### src/rtl/mem_stall_pkg.sv
// mem_stall_pkg: shared state encoding and defaults for the memory stall controller
package mem_stall_pkg;
   typedef enum logic [1:0] {ST_IDLE, ST_ISSUE, ST_WAIT, ST_DONE} state_t;
   localparam int TIMEOUT_DEF = 64;
   localparam int TW = 6;
endpackage

### src/rtl/mem_stall_if.sv
// mem_stall_if: pipeline request, memory handshake and status signals of the stall controller
interface mem_stall_if;
   logic memRead_in, memWrite_in, mem_stall, mem_done, mem_hit;
   logic [15:0] addr_in, wdata_in, mem_rdata;
   logic mem_rd, mem_wr, mem_freeze, done_pulse, err;
   logic [15:0] mem_addr, mem_wdata, rdata_out, hit_cnt, miss_cnt;
   modport master (
      input memRead_in, memWrite_in, addr_in, wdata_in, mem_stall, mem_done, mem_hit, mem_rdata,
      output mem_rd, mem_wr, mem_addr, mem_wdata, mem_freeze, rdata_out, done_pulse, hit_cnt, miss_cnt, err
   );
   modport slave (
      output memRead_in, memWrite_in, addr_in, wdata_in, mem_stall, mem_done, mem_hit, mem_rdata,
      input mem_rd, mem_wr, mem_addr, mem_wdata, mem_freeze, rdata_out, done_pulse, hit_cnt, miss_cnt, err
   );
endinterface

### src/rtl/mem_stall_ctrl_sat_cnt16.sv
// sat_cnt16: 16-bit counter with enable that sticks at all-ones
module sat_cnt16 (
   input  logic        clk,
   input  logic        rst,
   input  logic        en,
   output logic [15:0] q
);
   always_ff @(posedge clk)
      if (rst) q <= '0;
      else if (en && q != 16'hFFFF) q <= q + 16'd1;
endmodule

### src/rtl/mem_stall_ctrl.sv
// mem_stall_ctrl: launches each MEM-stage access once and freezes the pipeline until it completes
module mem_stall_ctrl
   import mem_stall_pkg::*;
#(
   parameter int TIMEOUT = TIMEOUT_DEF
) (
   input logic         clk,
   input logic         rst,
   mem_stall_if.master m
);
   state_t state, state_nx;
   logic op_rd, err_q, req, fin, tout;
   logic [TW-1:0] tcnt;
   logic [15:0] addr_q, wdata_q, rdata_q;
   assign req = m.memRead_in | m.memWrite_in;
   assign fin = (state == ST_ISSUE && !m.mem_stall && m.mem_done) || (state == ST_WAIT && m.mem_done);
   assign tout = state == ST_WAIT && !m.mem_done && tcnt == TW'(TIMEOUT - 1);
   always_comb begin
      state_nx = state;
      case (state)
         ST_IDLE:  state_nx = req ? ST_ISSUE : ST_IDLE;
         ST_ISSUE: state_nx = m.mem_stall ? ST_ISSUE : (m.mem_done ? ST_DONE : ST_WAIT);
         ST_WAIT:  state_nx = (m.mem_done || tout) ? ST_DONE : ST_WAIT;
         default:  state_nx = ST_IDLE;
      endcase
   end
   always_ff @(posedge clk) begin
      if (rst) begin
         state   <= ST_IDLE;
         op_rd   <= 1'b0;
         addr_q  <= '0;
         wdata_q <= '0;
         rdata_q <= '0;
         tcnt    <= '0;
         err_q   <= 1'b0;
      end else begin
         state <= state_nx;
         if (state == ST_IDLE && req) begin
            op_rd   <= m.memRead_in;
            addr_q  <= m.addr_in;
            wdata_q <= m.wdata_in;
            tcnt    <= '0;
            if (m.memRead_in && m.memWrite_in) err_q <= 1'b1;
         end
         if (state == ST_WAIT) tcnt <= tcnt + 1'b1;
         if (fin && op_rd) rdata_q <= m.mem_rdata;
         if (tout) err_q <= 1'b1;
      end
   end
   assign m.mem_rd     = state == ST_ISSUE && op_rd;
   assign m.mem_wr     = state == ST_ISSUE && !op_rd;
   assign m.mem_freeze = state == ST_ISSUE || state == ST_WAIT || (state == ST_IDLE && req);
   assign m.done_pulse = state == ST_DONE;
   assign m.mem_addr   = addr_q;
   assign m.mem_wdata  = wdata_q;
   assign m.rdata_out  = rdata_q;
   assign m.err        = err_q;
   sat_cnt16 u_hit  (.clk(clk), .rst(rst), .en(fin && m.mem_hit),  .q(m.hit_cnt));
   sat_cnt16 u_miss (.clk(clk), .rst(rst), .en(fin && !m.mem_hit), .q(m.miss_cnt));
endmodule

### src/flat_wrapper.sv
// flat-port wrapper written by rule: the top's interface ports become plain ports
module mem_stall_ctrl_flat import mem_stall_pkg::*;
#(
   parameter int TIMEOUT = TIMEOUT_DEF
)
  (clk, rst, m_memRead_in, m_memWrite_in, m_addr_in, m_wdata_in, m_mem_stall, m_mem_done, m_mem_hit, m_mem_rdata, m_mem_rd, m_mem_wr, m_mem_addr, m_mem_wdata, m_mem_freeze, m_rdata_out, m_done_pulse, m_hit_cnt, m_miss_cnt, m_err);
  mem_stall_if m_i ();
  input logic clk;
  input logic rst;
  input wire logic [$bits(m_i.memRead_in)-1:0] m_memRead_in;
  input wire logic [$bits(m_i.memWrite_in)-1:0] m_memWrite_in;
  input wire logic [$bits(m_i.addr_in)-1:0] m_addr_in;
  input wire logic [$bits(m_i.wdata_in)-1:0] m_wdata_in;
  input wire logic [$bits(m_i.mem_stall)-1:0] m_mem_stall;
  input wire logic [$bits(m_i.mem_done)-1:0] m_mem_done;
  input wire logic [$bits(m_i.mem_hit)-1:0] m_mem_hit;
  input wire logic [$bits(m_i.mem_rdata)-1:0] m_mem_rdata;
  output wire logic [$bits(m_i.mem_rd)-1:0] m_mem_rd;
  output wire logic [$bits(m_i.mem_wr)-1:0] m_mem_wr;
  output wire logic [$bits(m_i.mem_addr)-1:0] m_mem_addr;
  output wire logic [$bits(m_i.mem_wdata)-1:0] m_mem_wdata;
  output wire logic [$bits(m_i.mem_freeze)-1:0] m_mem_freeze;
  output wire logic [$bits(m_i.rdata_out)-1:0] m_rdata_out;
  output wire logic [$bits(m_i.done_pulse)-1:0] m_done_pulse;
  output wire logic [$bits(m_i.hit_cnt)-1:0] m_hit_cnt;
  output wire logic [$bits(m_i.miss_cnt)-1:0] m_miss_cnt;
  output wire logic [$bits(m_i.err)-1:0] m_err;
  assign m_i.memRead_in = m_memRead_in;
  assign m_i.memWrite_in = m_memWrite_in;
  assign m_i.addr_in = m_addr_in;
  assign m_i.wdata_in = m_wdata_in;
  assign m_i.mem_stall = m_mem_stall;
  assign m_i.mem_done = m_mem_done;
  assign m_i.mem_hit = m_mem_hit;
  assign m_i.mem_rdata = m_mem_rdata;
  assign m_mem_rd = m_i.mem_rd;
  assign m_mem_wr = m_i.mem_wr;
  assign m_mem_addr = m_i.mem_addr;
  assign m_mem_wdata = m_i.mem_wdata;
  assign m_mem_freeze = m_i.mem_freeze;
  assign m_rdata_out = m_i.rdata_out;
  assign m_done_pulse = m_i.done_pulse;
  assign m_hit_cnt = m_i.hit_cnt;
  assign m_miss_cnt = m_i.miss_cnt;
  assign m_err = m_i.err;
  mem_stall_ctrl #(.TIMEOUT(TIMEOUT)) u_core (.clk(clk), .rst(rst), .m(m_i));
endmodule
### config.mk
export PLATFORM = asap7
export DESIGN_NAME = mem_stall_ctrl_flat
export DESIGN_NICKNAME = d
export VERILOG_FILES = /design/src/rtl/mem_stall_pkg.sv /design/src/rtl/mem_stall_if.sv /design/src/rtl/mem_stall_ctrl_sat_cnt16.sv /design/src/rtl/mem_stall_ctrl.sv /design/src/flat_wrapper.sv
export SDC_FILE = /design/constraint.sdc
export NUM_CORES = 1
export LEC_CHECK = 0
export BUFFER_PORTS_ARGS = -buffer_cell BUFx2_ASAP7_75t_R
export CAP_MARGIN = 20
export CORE_MARGIN = 1
export CORE_UTILIZATION = 53
export CORNER = BC
export CTS_CLUSTER_SIZE = 28
export DETAILED_ROUTE_END_ITERATION = 16
export GPL_TIMING_DRIVEN = 0
export MAX_ROUTING_LAYER = M5
export PLACE_DENSITY = 0.92
export SYNTH_ARGS = -nofsm -noshare
export SYNTH_HDL_FRONTEND = slang
export SYNTH_SLANG_ARGS = --single-unit
### constraint.sdc
# times in ps, capacitances in fF
create_clock -name clk -period 300 [get_ports clk]
set_input_delay 30 -clock clk [delete_from_list [all_inputs] [get_ports clk]]
set_output_delay 30 -clock clk [all_outputs]
set_load 1 [all_outputs]
==> reports/metrics.cfg, run 1 <==
[run_status]
outcome=finished, final reports clean

[synthesis]
syn_avg_cell_area_sq_um=0.127
ys_types=29
synthAdderAreaFrac=0
synth_largest_area_cell=DFFHQNx1
netlist_instances=486
synth-xor-area-share=0.00261
synth-compound-area-share=0.252
netlist_area_sq_um=61.5
yosys_register_bits=90
seq_area_frac_synth=0.426
synth_comb_area_leader=compound AO/OA/AOI/OAI gates
synth_fp_nets=541
yosys.area_share.simple=0.216
synth_top_area_frac=0.426
ys_top_cells_by_area=DFFHQNx1 (43%), OA211x2 (12%), NAND2x1 (9.1%)
yosysWarningCount=1

[timing]
tns_ps=0
grt_setup_unrepaired=no
min_period_ps=265
finalSetupViolations=0
max_freq_mhz=3770
slew_violations=0
fin_crit_sh=0.884
finClkSkew_ps=3.06
relSlewSlack=0.846
worst_pin_slew_ps=49.4
hold_viol=0

[critical_path]
cpMostUsedCell=BUFx2
r2r-start=u_core.u_miss.q[7]
max_stage_delay_ps=54
critical_path_arrival_ps=235
timing.rr.end=u_core.u_miss.q[11]
crit_fanout=10
cp_cell_sequence=AND2x2 > OAI21x1 > BUFx2 > BUFx2 > OAI21x1 > BUFx2
cp-end-kind=output port
critical_path.startpoint=u_core.state[0]
critPathRequiredTime_ps=270
ff2ff_setup_slack_ps=72
r2r_cells=7
timing_worst_setup_path_type=reg -> out
start_kind=register
cp_slowest_cell=DFFHQNx1
endpoint=m_mem_freeze

[grt]
grt_util_all_layers=0.136
grt_pass1_wl_mm=2.27
grt_overflow=0
grt_pass1_vias=4969
grt_max_degree=14

[power_and_ir_drop]
power.total_mw=1.01
seqPwrFrac=0.510
combPwrFrac=0.206
p_sw_frac=0.270
peakVddDrop_mv=5.86
p_clk_frac=0.284
p_per_area_mw_per_mm2=12800
p_int_mw=0.738
cellLeakagePower_nw=48.2
switching_power_mw=0.273

[cts]
clkLatencyLatePin_ps=48
cts_tree=done
cts_max_path_buffers=2
post_cts_resized=0
cts.sink_count=90
cts_root_buffer=BUFx4
cts_setup_buffers=0
cts_buffers=9
h-tree-depth=3
clkTransAtPathRegs_ps=19

[placed_design]
post-dp-hpwl_mm=1.06
place_congestion=0.585
io_buffers=137

[finish]
area_growth_pct=28.5
final_common_cell=BUFx2
fin_nets=738
layout_common_cells=BUFx2 (212), INVx1 (95), DFFHQNx1 (90), NAND2x1 (64), OA211x2 (61)
n_antenna_cell=0
drive_above_1_share=0.475

[die]
die_x_microns=12.8
initial_utilization=0.544
ios=140
placementRows=39
core_sq_um=113
chipHeight_microns=12.8
die_area_sq_um=163

[drt]
wire_per_inst_microns=1.91
drt_drc_violations_left=0
first_pass_iters=3
antenna_left=0
initialDrtViolationCount=146
via_count=5176
viasPerCell=6.77
routed_wl_mm=1.46

[flow_run]
drv_cap=0

[worst_hold_path]
min_path_type=in -> reg

==> worst max-delay path: cells and delay by family (launching register included) <==
family                 cells  cell delay (ps)
AOI/OAI and AO/OA          2               29
DFF                        1               54
buffers and inverters      3               75
and+or+nand+nor            1               28
==> cell type report <==
class / count / area, sq um
sequential: 90 / 26.2
tap: 78 / 2.27
buffer: 28 / 2.23
inverter: 95 / 4.16
timing repair buffer: 186 / 13.6
clock buffer: 13 / 1.66
fill: 511 / 34.0
clock inverter: 1 / 0.0729
multi-input combinational: 273 / 28.9
==> flip-flops by register name (all words and copies together) (netlist names) <==
name	cells
u_core.u_hit.q	16
u_core.m.mem_addr	16
u_core.m.mem_wdata	16
u_core.m.rdata_out	16
u_core.state	2
u_core.u_miss.q	16
u_core.m.err	1
u_core.tcnt	6
u_core.op_rd	1
==> kinds of logic (layout without fill, tap and decap cells) <==
kind of cell    count (synthesis)  after routing
compound gates                129            129
xor+xnor                        1              1
buf+inv                       123            323
flops                          90             90
simple gates                  143            143
==> worst min path at each step <==
stage,from,end,slack [ps],depth (start not counted)
2_1_floorplan,m_memRead_in,u_core.op_rd,37,2
3_3_place_gp,u_core.u_hit.q[15],u_core.u_hit.q[15],39,1
3_5_place_dp,u_core.u_hit.q[15],u_core.u_hit.q[15],39,1
4_1_cts,m_wdata_in[6],u_core.m.mem_wdata[6],0.02,2
5_1_grt,m_memRead_in,u_core.op_rd,1,3
6_report,m_memRead_in,u_core.op_rd,3,3
==> cell usage after synthesis (all sizes together) <==
master,n
AND3,17
OR5,2
NAND3,1
OR4,7
NOR3,3
AND5,4
NOR2,9
OR2,7
INV,95
XNOR2,1
OA31,4
OA211,61
AOI221,2
AOI211,4
AOI21,12
NAND2,64
OA21,14
BUF,28
OR3,20
AND2,6
AND4,3
AO21,19
OAI21,9
AO31,3
AO221,1
DFFHQN,90
==> power by group through the flow <==
stage / registers [mW] / logic (mW) / clock network (mW)
floorplan: 0.531 / 0.130 / 0
detailed placement: 0.533 / 0.193 / 0
global placement: 0.533 / 0.190 / 0
finish: 0.516 / 0.208 / 0.287
CTS: 0.517 / 0.200 / 0.289
global route: 0.518 / 0.217 / 0.303
==> what timing repair did <==
action,CTS,global route
hold buffers,22,27
hold endpoints to repair,23,27
setup endpoints to repair,0,0
==> per-layer routing <==
metal  vias to the layer above  share of wire  wire, microns  global-route usage
M1                        2015              -              -                   -
M2                        2711           0.35            505               0.220
M3                         356           0.51            746               0.214
M4                          94          0.088            128              0.0299
M5                           0          0.055             81              0.0461
M6                           0              0              0                   -
M7                           -              0              0                   -
==> per-stage QoR <==
step | hold slack, ps | cell area [sq um] | worst slack (ps) | cells | util
6_report | 2.91 | 79.1 | 34.7 | 764 | 0.699
4_1_cts | 0.0201 | 77.1 | 33.3 | 737 | 0.682
2_1_floorplan | 36.6 | 61.5 | 79.9 | 486 | -
3_3_place_gp | 38.6 | 73.8 | 71.7 | 701 | 0.652
3_5_place_dp | 39.0 | 73.8 | 68.7 | 701 | 0.652
5_1_grt | 1.40 | 79.1 | 26.4 | 764 | 0.699
No activity file was read; power rests on OpenSTA's default activity.
==> inputs of run 2 (changes only) <==
--- a/config.mk
+++ b/config.mk
@@ -8,13 +8,13 @@
 export BUFFER_PORTS_ARGS = -buffer_cell BUFx2_ASAP7_75t_R
 export CAP_MARGIN = 20
 export CORE_MARGIN = 1
-export CORE_UTILIZATION = 53
+export CORE_UTILIZATION = 50
 export CORNER = BC
 export CTS_CLUSTER_SIZE = 28
 export DETAILED_ROUTE_END_ITERATION = 16
 export GPL_TIMING_DRIVEN = 0
 export MAX_ROUTING_LAYER = M5
-export PLACE_DENSITY = 0.92
+export PLACE_DENSITY = 0.88
 export SYNTH_ARGS = -nofsm -noshare
 export SYNTH_HDL_FRONTEND = slang
 export SYNTH_SLANG_ARGS = --single-unit
==> run 2 against run 1 <==
Effect of this change: setup slack got worse by 0.95 ps; core utilization decreased by 2.8 points; clock power increased by 24%; critical path type unchanged; largest power group unchanged.
==> reports/metrics.cfg, run 2 (synthesis results as in run 1) <==
[run_status]
outcome=finished, final reports clean

[timing]
tns_ps=0
slew_violations=0
finalSetupViolations=0
fin_crit_sh=0.888
finClkSkew_ps=2.71
worst_pin_slew_ps=50.3
min_period_ps=266
max_freq_mhz=3760
relSlewSlack=0.843
hold_viol=0
grt_setup_unrepaired=no

[die]
core_sq_um=119
ios=140
die_area_sq_um=171
die_x_microns=13.1
placementRows=40
chipHeight_microns=13.1
initial_utilization=0.517

[finish]
area_growth_pct=29.8
fillCellCount=572
multi_input_area_sq_um=28.9
fin_nets=739
layout_common_cells=BUFx2 (212), INVx1 (95), DFFHQNx1 (90), NAND2x1 (64), OA211x2 (61)
seqCellArea_sq_um=26.2
n_antenna_cell=0
drive_above_1_share=0.478
final_common_cell=BUFx2
layoutNonFillerInstCount=769

[worst_hold_path]
min_path_type=in -> reg
min_to=u_core.op_rd
hold_depth=3
worstHoldStart=m_memWrite_in

[critical_path]
critical_path_arrival_ps=236
ff2ff_setup_slack_ps=72
timing_worst_setup_path_type=reg -> out
critPathRequiredTime_ps=270
cp-end-kind=output port
r2r-start=u_core.u_miss.q[7]
cp_slowest_cell=DFFHQNx1
r2r_cells=7
max_stage_delay_ps=54
cp_cell_sequence=AND2x2 > OAI21x1 > BUFx2 > BUFx2 > OAI21x1 > BUFx2
cpMostUsedCell=BUFx2
timing.rr.end=u_core.u_miss.q[11]
crit_fanout=10
start_kind=register

[drt]
wire_per_inst_microns=1.86
initialDrtViolationCount=62
drt_drc_violations_left=0
antenna_left=0
routed_wl_mm=1.43
dr_wl_m4_microns=128
viasPerCell=6.51
wl_m2_microns=515
via_count=5003
first_pass_iters=4
dr_wl_m3_microns=700

[cts]
h-tree-depth=3
cts_max_path_buffers=2
clkTransAtPathRegs_ps=20
cts_root_buffer=BUFx4
cts.sink_count=90
cts_buffers=9
post_cts_resized=0
cts_tree=done
clkLatencyLatePin_ps=48

[grt]
grt_max_degree=15
grt_pass1_vias=4948
grt_pass1_wl_mm=2.26
grt_util_all_layers=0.134
grt_overflow=0

[power_and_ir_drop]
peakVddDrop_mv=6.13
p_per_area_mw_per_mm2=13500
cellLeakagePower_nw=48.9

[placed_design]
place_congestion=0.602
post-dp-hpwl_mm=1.04
dp_cells=703
io_buffers=137

[flow_run]
drv_cap=0

## run 2: cell types whose count changed in the layout (fill, tap and decap cells not counted)
| cell | change |
|---|---|
| BUFx12 | +3 |
## run 2: how the worst max path moves through the flow
stage	start	endpoint	cells after the start
6_report	u_core.state[0]	m_mem_freeze	6
5_1_grt	u_core.state[0]	m_mem_freeze	6
4_1_cts	u_core.state[0]	m_mem_freeze	6
3_5_place_dp	u_core.u_miss.q[7]	u_core.u_miss.q[11]	7
3_3_place_gp	u_core.u_miss.q[7]	u_core.u_miss.q[11]	7
2_1_floorplan	u_core.u_miss.q[7]	u_core.u_miss.q[11]	7
## run 2: layout make-up
cell class | instances | area share
multi-input combinational | 273 | 0.362
sequential | 90 | 0.329
timing repair buffer | 187 | 0.171
inverter | 95 | 0.0520
buffer | 28 | 0.0279
clock inverter | 1 | 0.000913
clock buffer | 15 | 0.0287
tap | 80 | 0.0292
## run 2: worst max-delay path, delay by kind of cell, from the launching register on
family	cells	cell delay (ps)
AND/OR/NAND/NOR	1	28
buffers and inverters	3	77
flip-flops	1	54
AO/OA/AOI/OAI	2	28
## run 2: where the power goes
group	switching [mW]	internal, mW
clock	0.157	0.201
combinational	0.101	0.107
sequential	0.0231	0.493
## run 2: routing by layer
layer | up-vias | part of all wire | GRT usage
M2 | 2586 | 0.36 | 0.217
M7 | - | 0 | -
M1 | 2019 | - | -
M3 | 303 | 0.49 | 0.212
M6 | 0 | 0 | -
M4 | 95 | 0.090 | 0.0284
M5 | 0 | 0.057 | 0.0462
## run 2: timing repair
item,CTS,global route
endpoints found under the hold margin,45,6
hold buffers,44,6
setup endpoints to repair,0,0
setup buffers,0,0
## run 2: through the flow
| step | power, mW | hold slack, ps | setup slack [ps] | cell area [sq um] | util |
|---|---|---|---|---|---|
| finish | 1.08 | 4.30 | 33.7 | 79.9 | 0.671 |
| global route | 1.11 | 1.05 | 22.0 | 79.9 | 0.671 |
| CTS | 1.08 | 0.0793 | 30.7 | 79.4 | 0.668 |
| detailed placement | 0.726 | 39.1 | 69.6 | 73.9 | 0.621 |
| global placement | 0.723 | 38.7 | 71.8 | 73.9 | 0.621 |
| floorplan | 0.661 | 36.6 | 79.9 | 61.5 | - |
==> inputs of run 3 (changes only) <==
--- a/config.mk
+++ b/config.mk
@@ -13,8 +13,10 @@
 export CTS_CLUSTER_SIZE = 28
 export DETAILED_ROUTE_END_ITERATION = 16
 export GPL_TIMING_DRIVEN = 0
+export HOLD_SLACK_MARGIN = 12.0
 export MAX_ROUTING_LAYER = M5
 export PLACE_DENSITY = 0.88
+export SKIP_LAST_GASP = 1
 export SYNTH_ARGS = -nofsm -noshare
 export SYNTH_HDL_FRONTEND = slang
 export SYNTH_SLANG_ARGS = --single-unit
==> run 3 against run 2 <==
Effect of this change: clock skew rose by 0.21 ps; global-route usage rose by 0.92 points; sequential cell count did not move; die area did not move; count of clock-buffer cells in the layout did not move; worst hold slack improved by 11 ps; total power rose by 1.6%; fmax fell by 0.68%; sequential power barely moved; final cell count rose by 6.6%; wire length rose by 7.4%; via count rose by 6.6%.
==> reports/metrics.cfg, run 3 (synthesis results as in run 1) <==
[run_status]
outcome=finished, final reports clean

[die]
initial_utilization=0.517
core_sq_um=119
placementRows=40
die_x_microns=13.1
die_area_sq_um=171
chipHeight_microns=13.1
ios=140

[timing]
min_period_ps=268
relSlewSlack=0.834
max_freq_mhz=3730
slew_violations=0
grt_setup_unrepaired=no
finClkSkew_ps=2.92
finalSetupViolations=0
tns_ps=0
hold_viol=0
hold_ws_ps=15.5
fin_crit_sh=0.894
worst_pin_slew_ps=53.2

[finish]
layoutNonFillerInstCount=820
fin_nets=790
layout_common_cells=BUFx2 (263), INVx1 (95), DFFHQNx1 (90), NAND2x1 (64), OA211x2 (61)
fillCellCount=533
final_common_cell=BUFx2
n_antenna_cell=0
design_area_sq_um=83.6
area_growth_pct=35.8
drive_above_1_share=0.514

[cts]
cts_tree=done
cts_setup_buffers=0
clkLatencyLatePin_ps=48
cts_buffers=9
post_cts_resized=0
cts_max_path_buffers=2
cts.sink_count=90
h-tree-depth=3
cts_root_buffer=BUFx4
clkTransAtPathRegs_ps=20

[drt]
initialDrtViolationCount=86
dr_wl_m3_microns=770
dr_wl_m4_microns=142
wire_per_inst_microns=1.87
antenna_left=0
routed_wl_mm=1.53
first_pass_iters=4
via_count=5331
drt_drc_violations_left=0
viasPerCell=6.50
wl_m2_microns=533
dr.max_layer_used=M5

[placed_design]
io_buffers=137
post-dp-hpwl_mm=1.04
placed_cell_area_sq_um=73.9
dp_cells=703
place_congestion=0.602

[grt]
grt_max_degree=15
grt_pass1_wl_mm=2.41
grt_overflow=0
grt_util_all_layers=0.143
grt_pass1_vias=5270

[critical_path]
cp-end-kind=output port
max_stage_delay_ps=54
critical_path_arrival_ps=238
start_kind=register
cp_slowest_cell=DFFHQNx1
critPathRequiredTime_ps=270
timing_worst_setup_path_type=reg -> out
crit_fanout=10
cpMostUsedCell=BUFx2
cp_cell_sequence=AND2x2 > OAI21x1 > BUFx2 > BUFx2 > OAI21x1 > BUFx2

[power_and_ir_drop]
p_per_area_mw_per_mm2=13200
cellLeakagePower_nw=51.1
peakVddDrop_mv=6.30
power.total_mw=1.10

[flow_run]
drv_cap=0

[worst_hold_path]
min_path_type=in -> reg

==> run 3: changes by cell type in the layout (fill, tap and decap cells not counted), sizes merged <==
| cell | previous run | this run |
|---|---|---|
| BUF | 230 | 281 |
==> run 3: final cells by class <==
class	count	area [sq um]	share of cell area
Multi-Input combinational cell	273	28.9	0.346
Sequential cell	90	26.2	0.314
Timing Repair Buffer	238	17.4	0.208
Inverter	95	4.16	0.0497
Tap cell	80	2.33	0.0279
Clock buffer	15	2.29	0.0274
Buffer	28	2.23	0.0267
Clock inverter	1	0.0729	0.000872
==> run 3: final timing paths <==
path,end,slack [ps],depth (start not counted),from
worst max-delay path,m_mem_freeze,32,6,u_core.state[0]
worst min-delay path,u_core.m.err,16,3,m_mem_done
worst max register to register,u_core.u_miss.q[11],71,7,u_core.u_miss.q[7]
worst min register to register,u_core.u_hit.q[15],40,1,u_core.u_hit.q[15]
==> run 3: per-stage QoR <==
step	util	worst slack [ps]
2_1_floorplan	-	79.9
3_3_place_gp	0.621	71.8
3_5_place_dp	0.621	69.6
4_1_cts	0.698	30.7
5_1_grt	0.703	21.7
6_report	0.703	31.9
==> run 3: what timing repair did <==
item | in CTS | in global routing
setup endpoints to repair | 0 | 0
hold buffers | 94 | 7
endpoints found under the hold margin | 54 | 7
==> run 3: layer usage <==
metal / up-vias / track usage
M1: 2121 / -
M2: 2758 / 0.229
M3: 354 / 0.231
M4: 98 / 0.0280
M5: 0 / 0.0487
M6: 0 / -
M7: - / -
==> run 3: report_power, final <==
| part | leakage, nW | internal, mW | switching, mW |
|---|---|---|---|
| Sequential | 14.7 | 0.493 | 0.0234 |
| Clock | 2.05 | 0.201 | 0.158 |
| Combinational | 34.4 | 0.119 | 0.106 |
| Total | 51.1 | 0.812 | 0.287 |
==> run 3: worst max-delay path: cells and delay by family (launching register included) <==
| family | cells | cell delay (ps) |
|---|---|---|
| AOI/OAI and AO/OA | 2 | 28 |
| and+or+nand+nor | 1 | 28 |
| DFF | 1 | 54 |
| buffers and inverters | 3 | 77 |
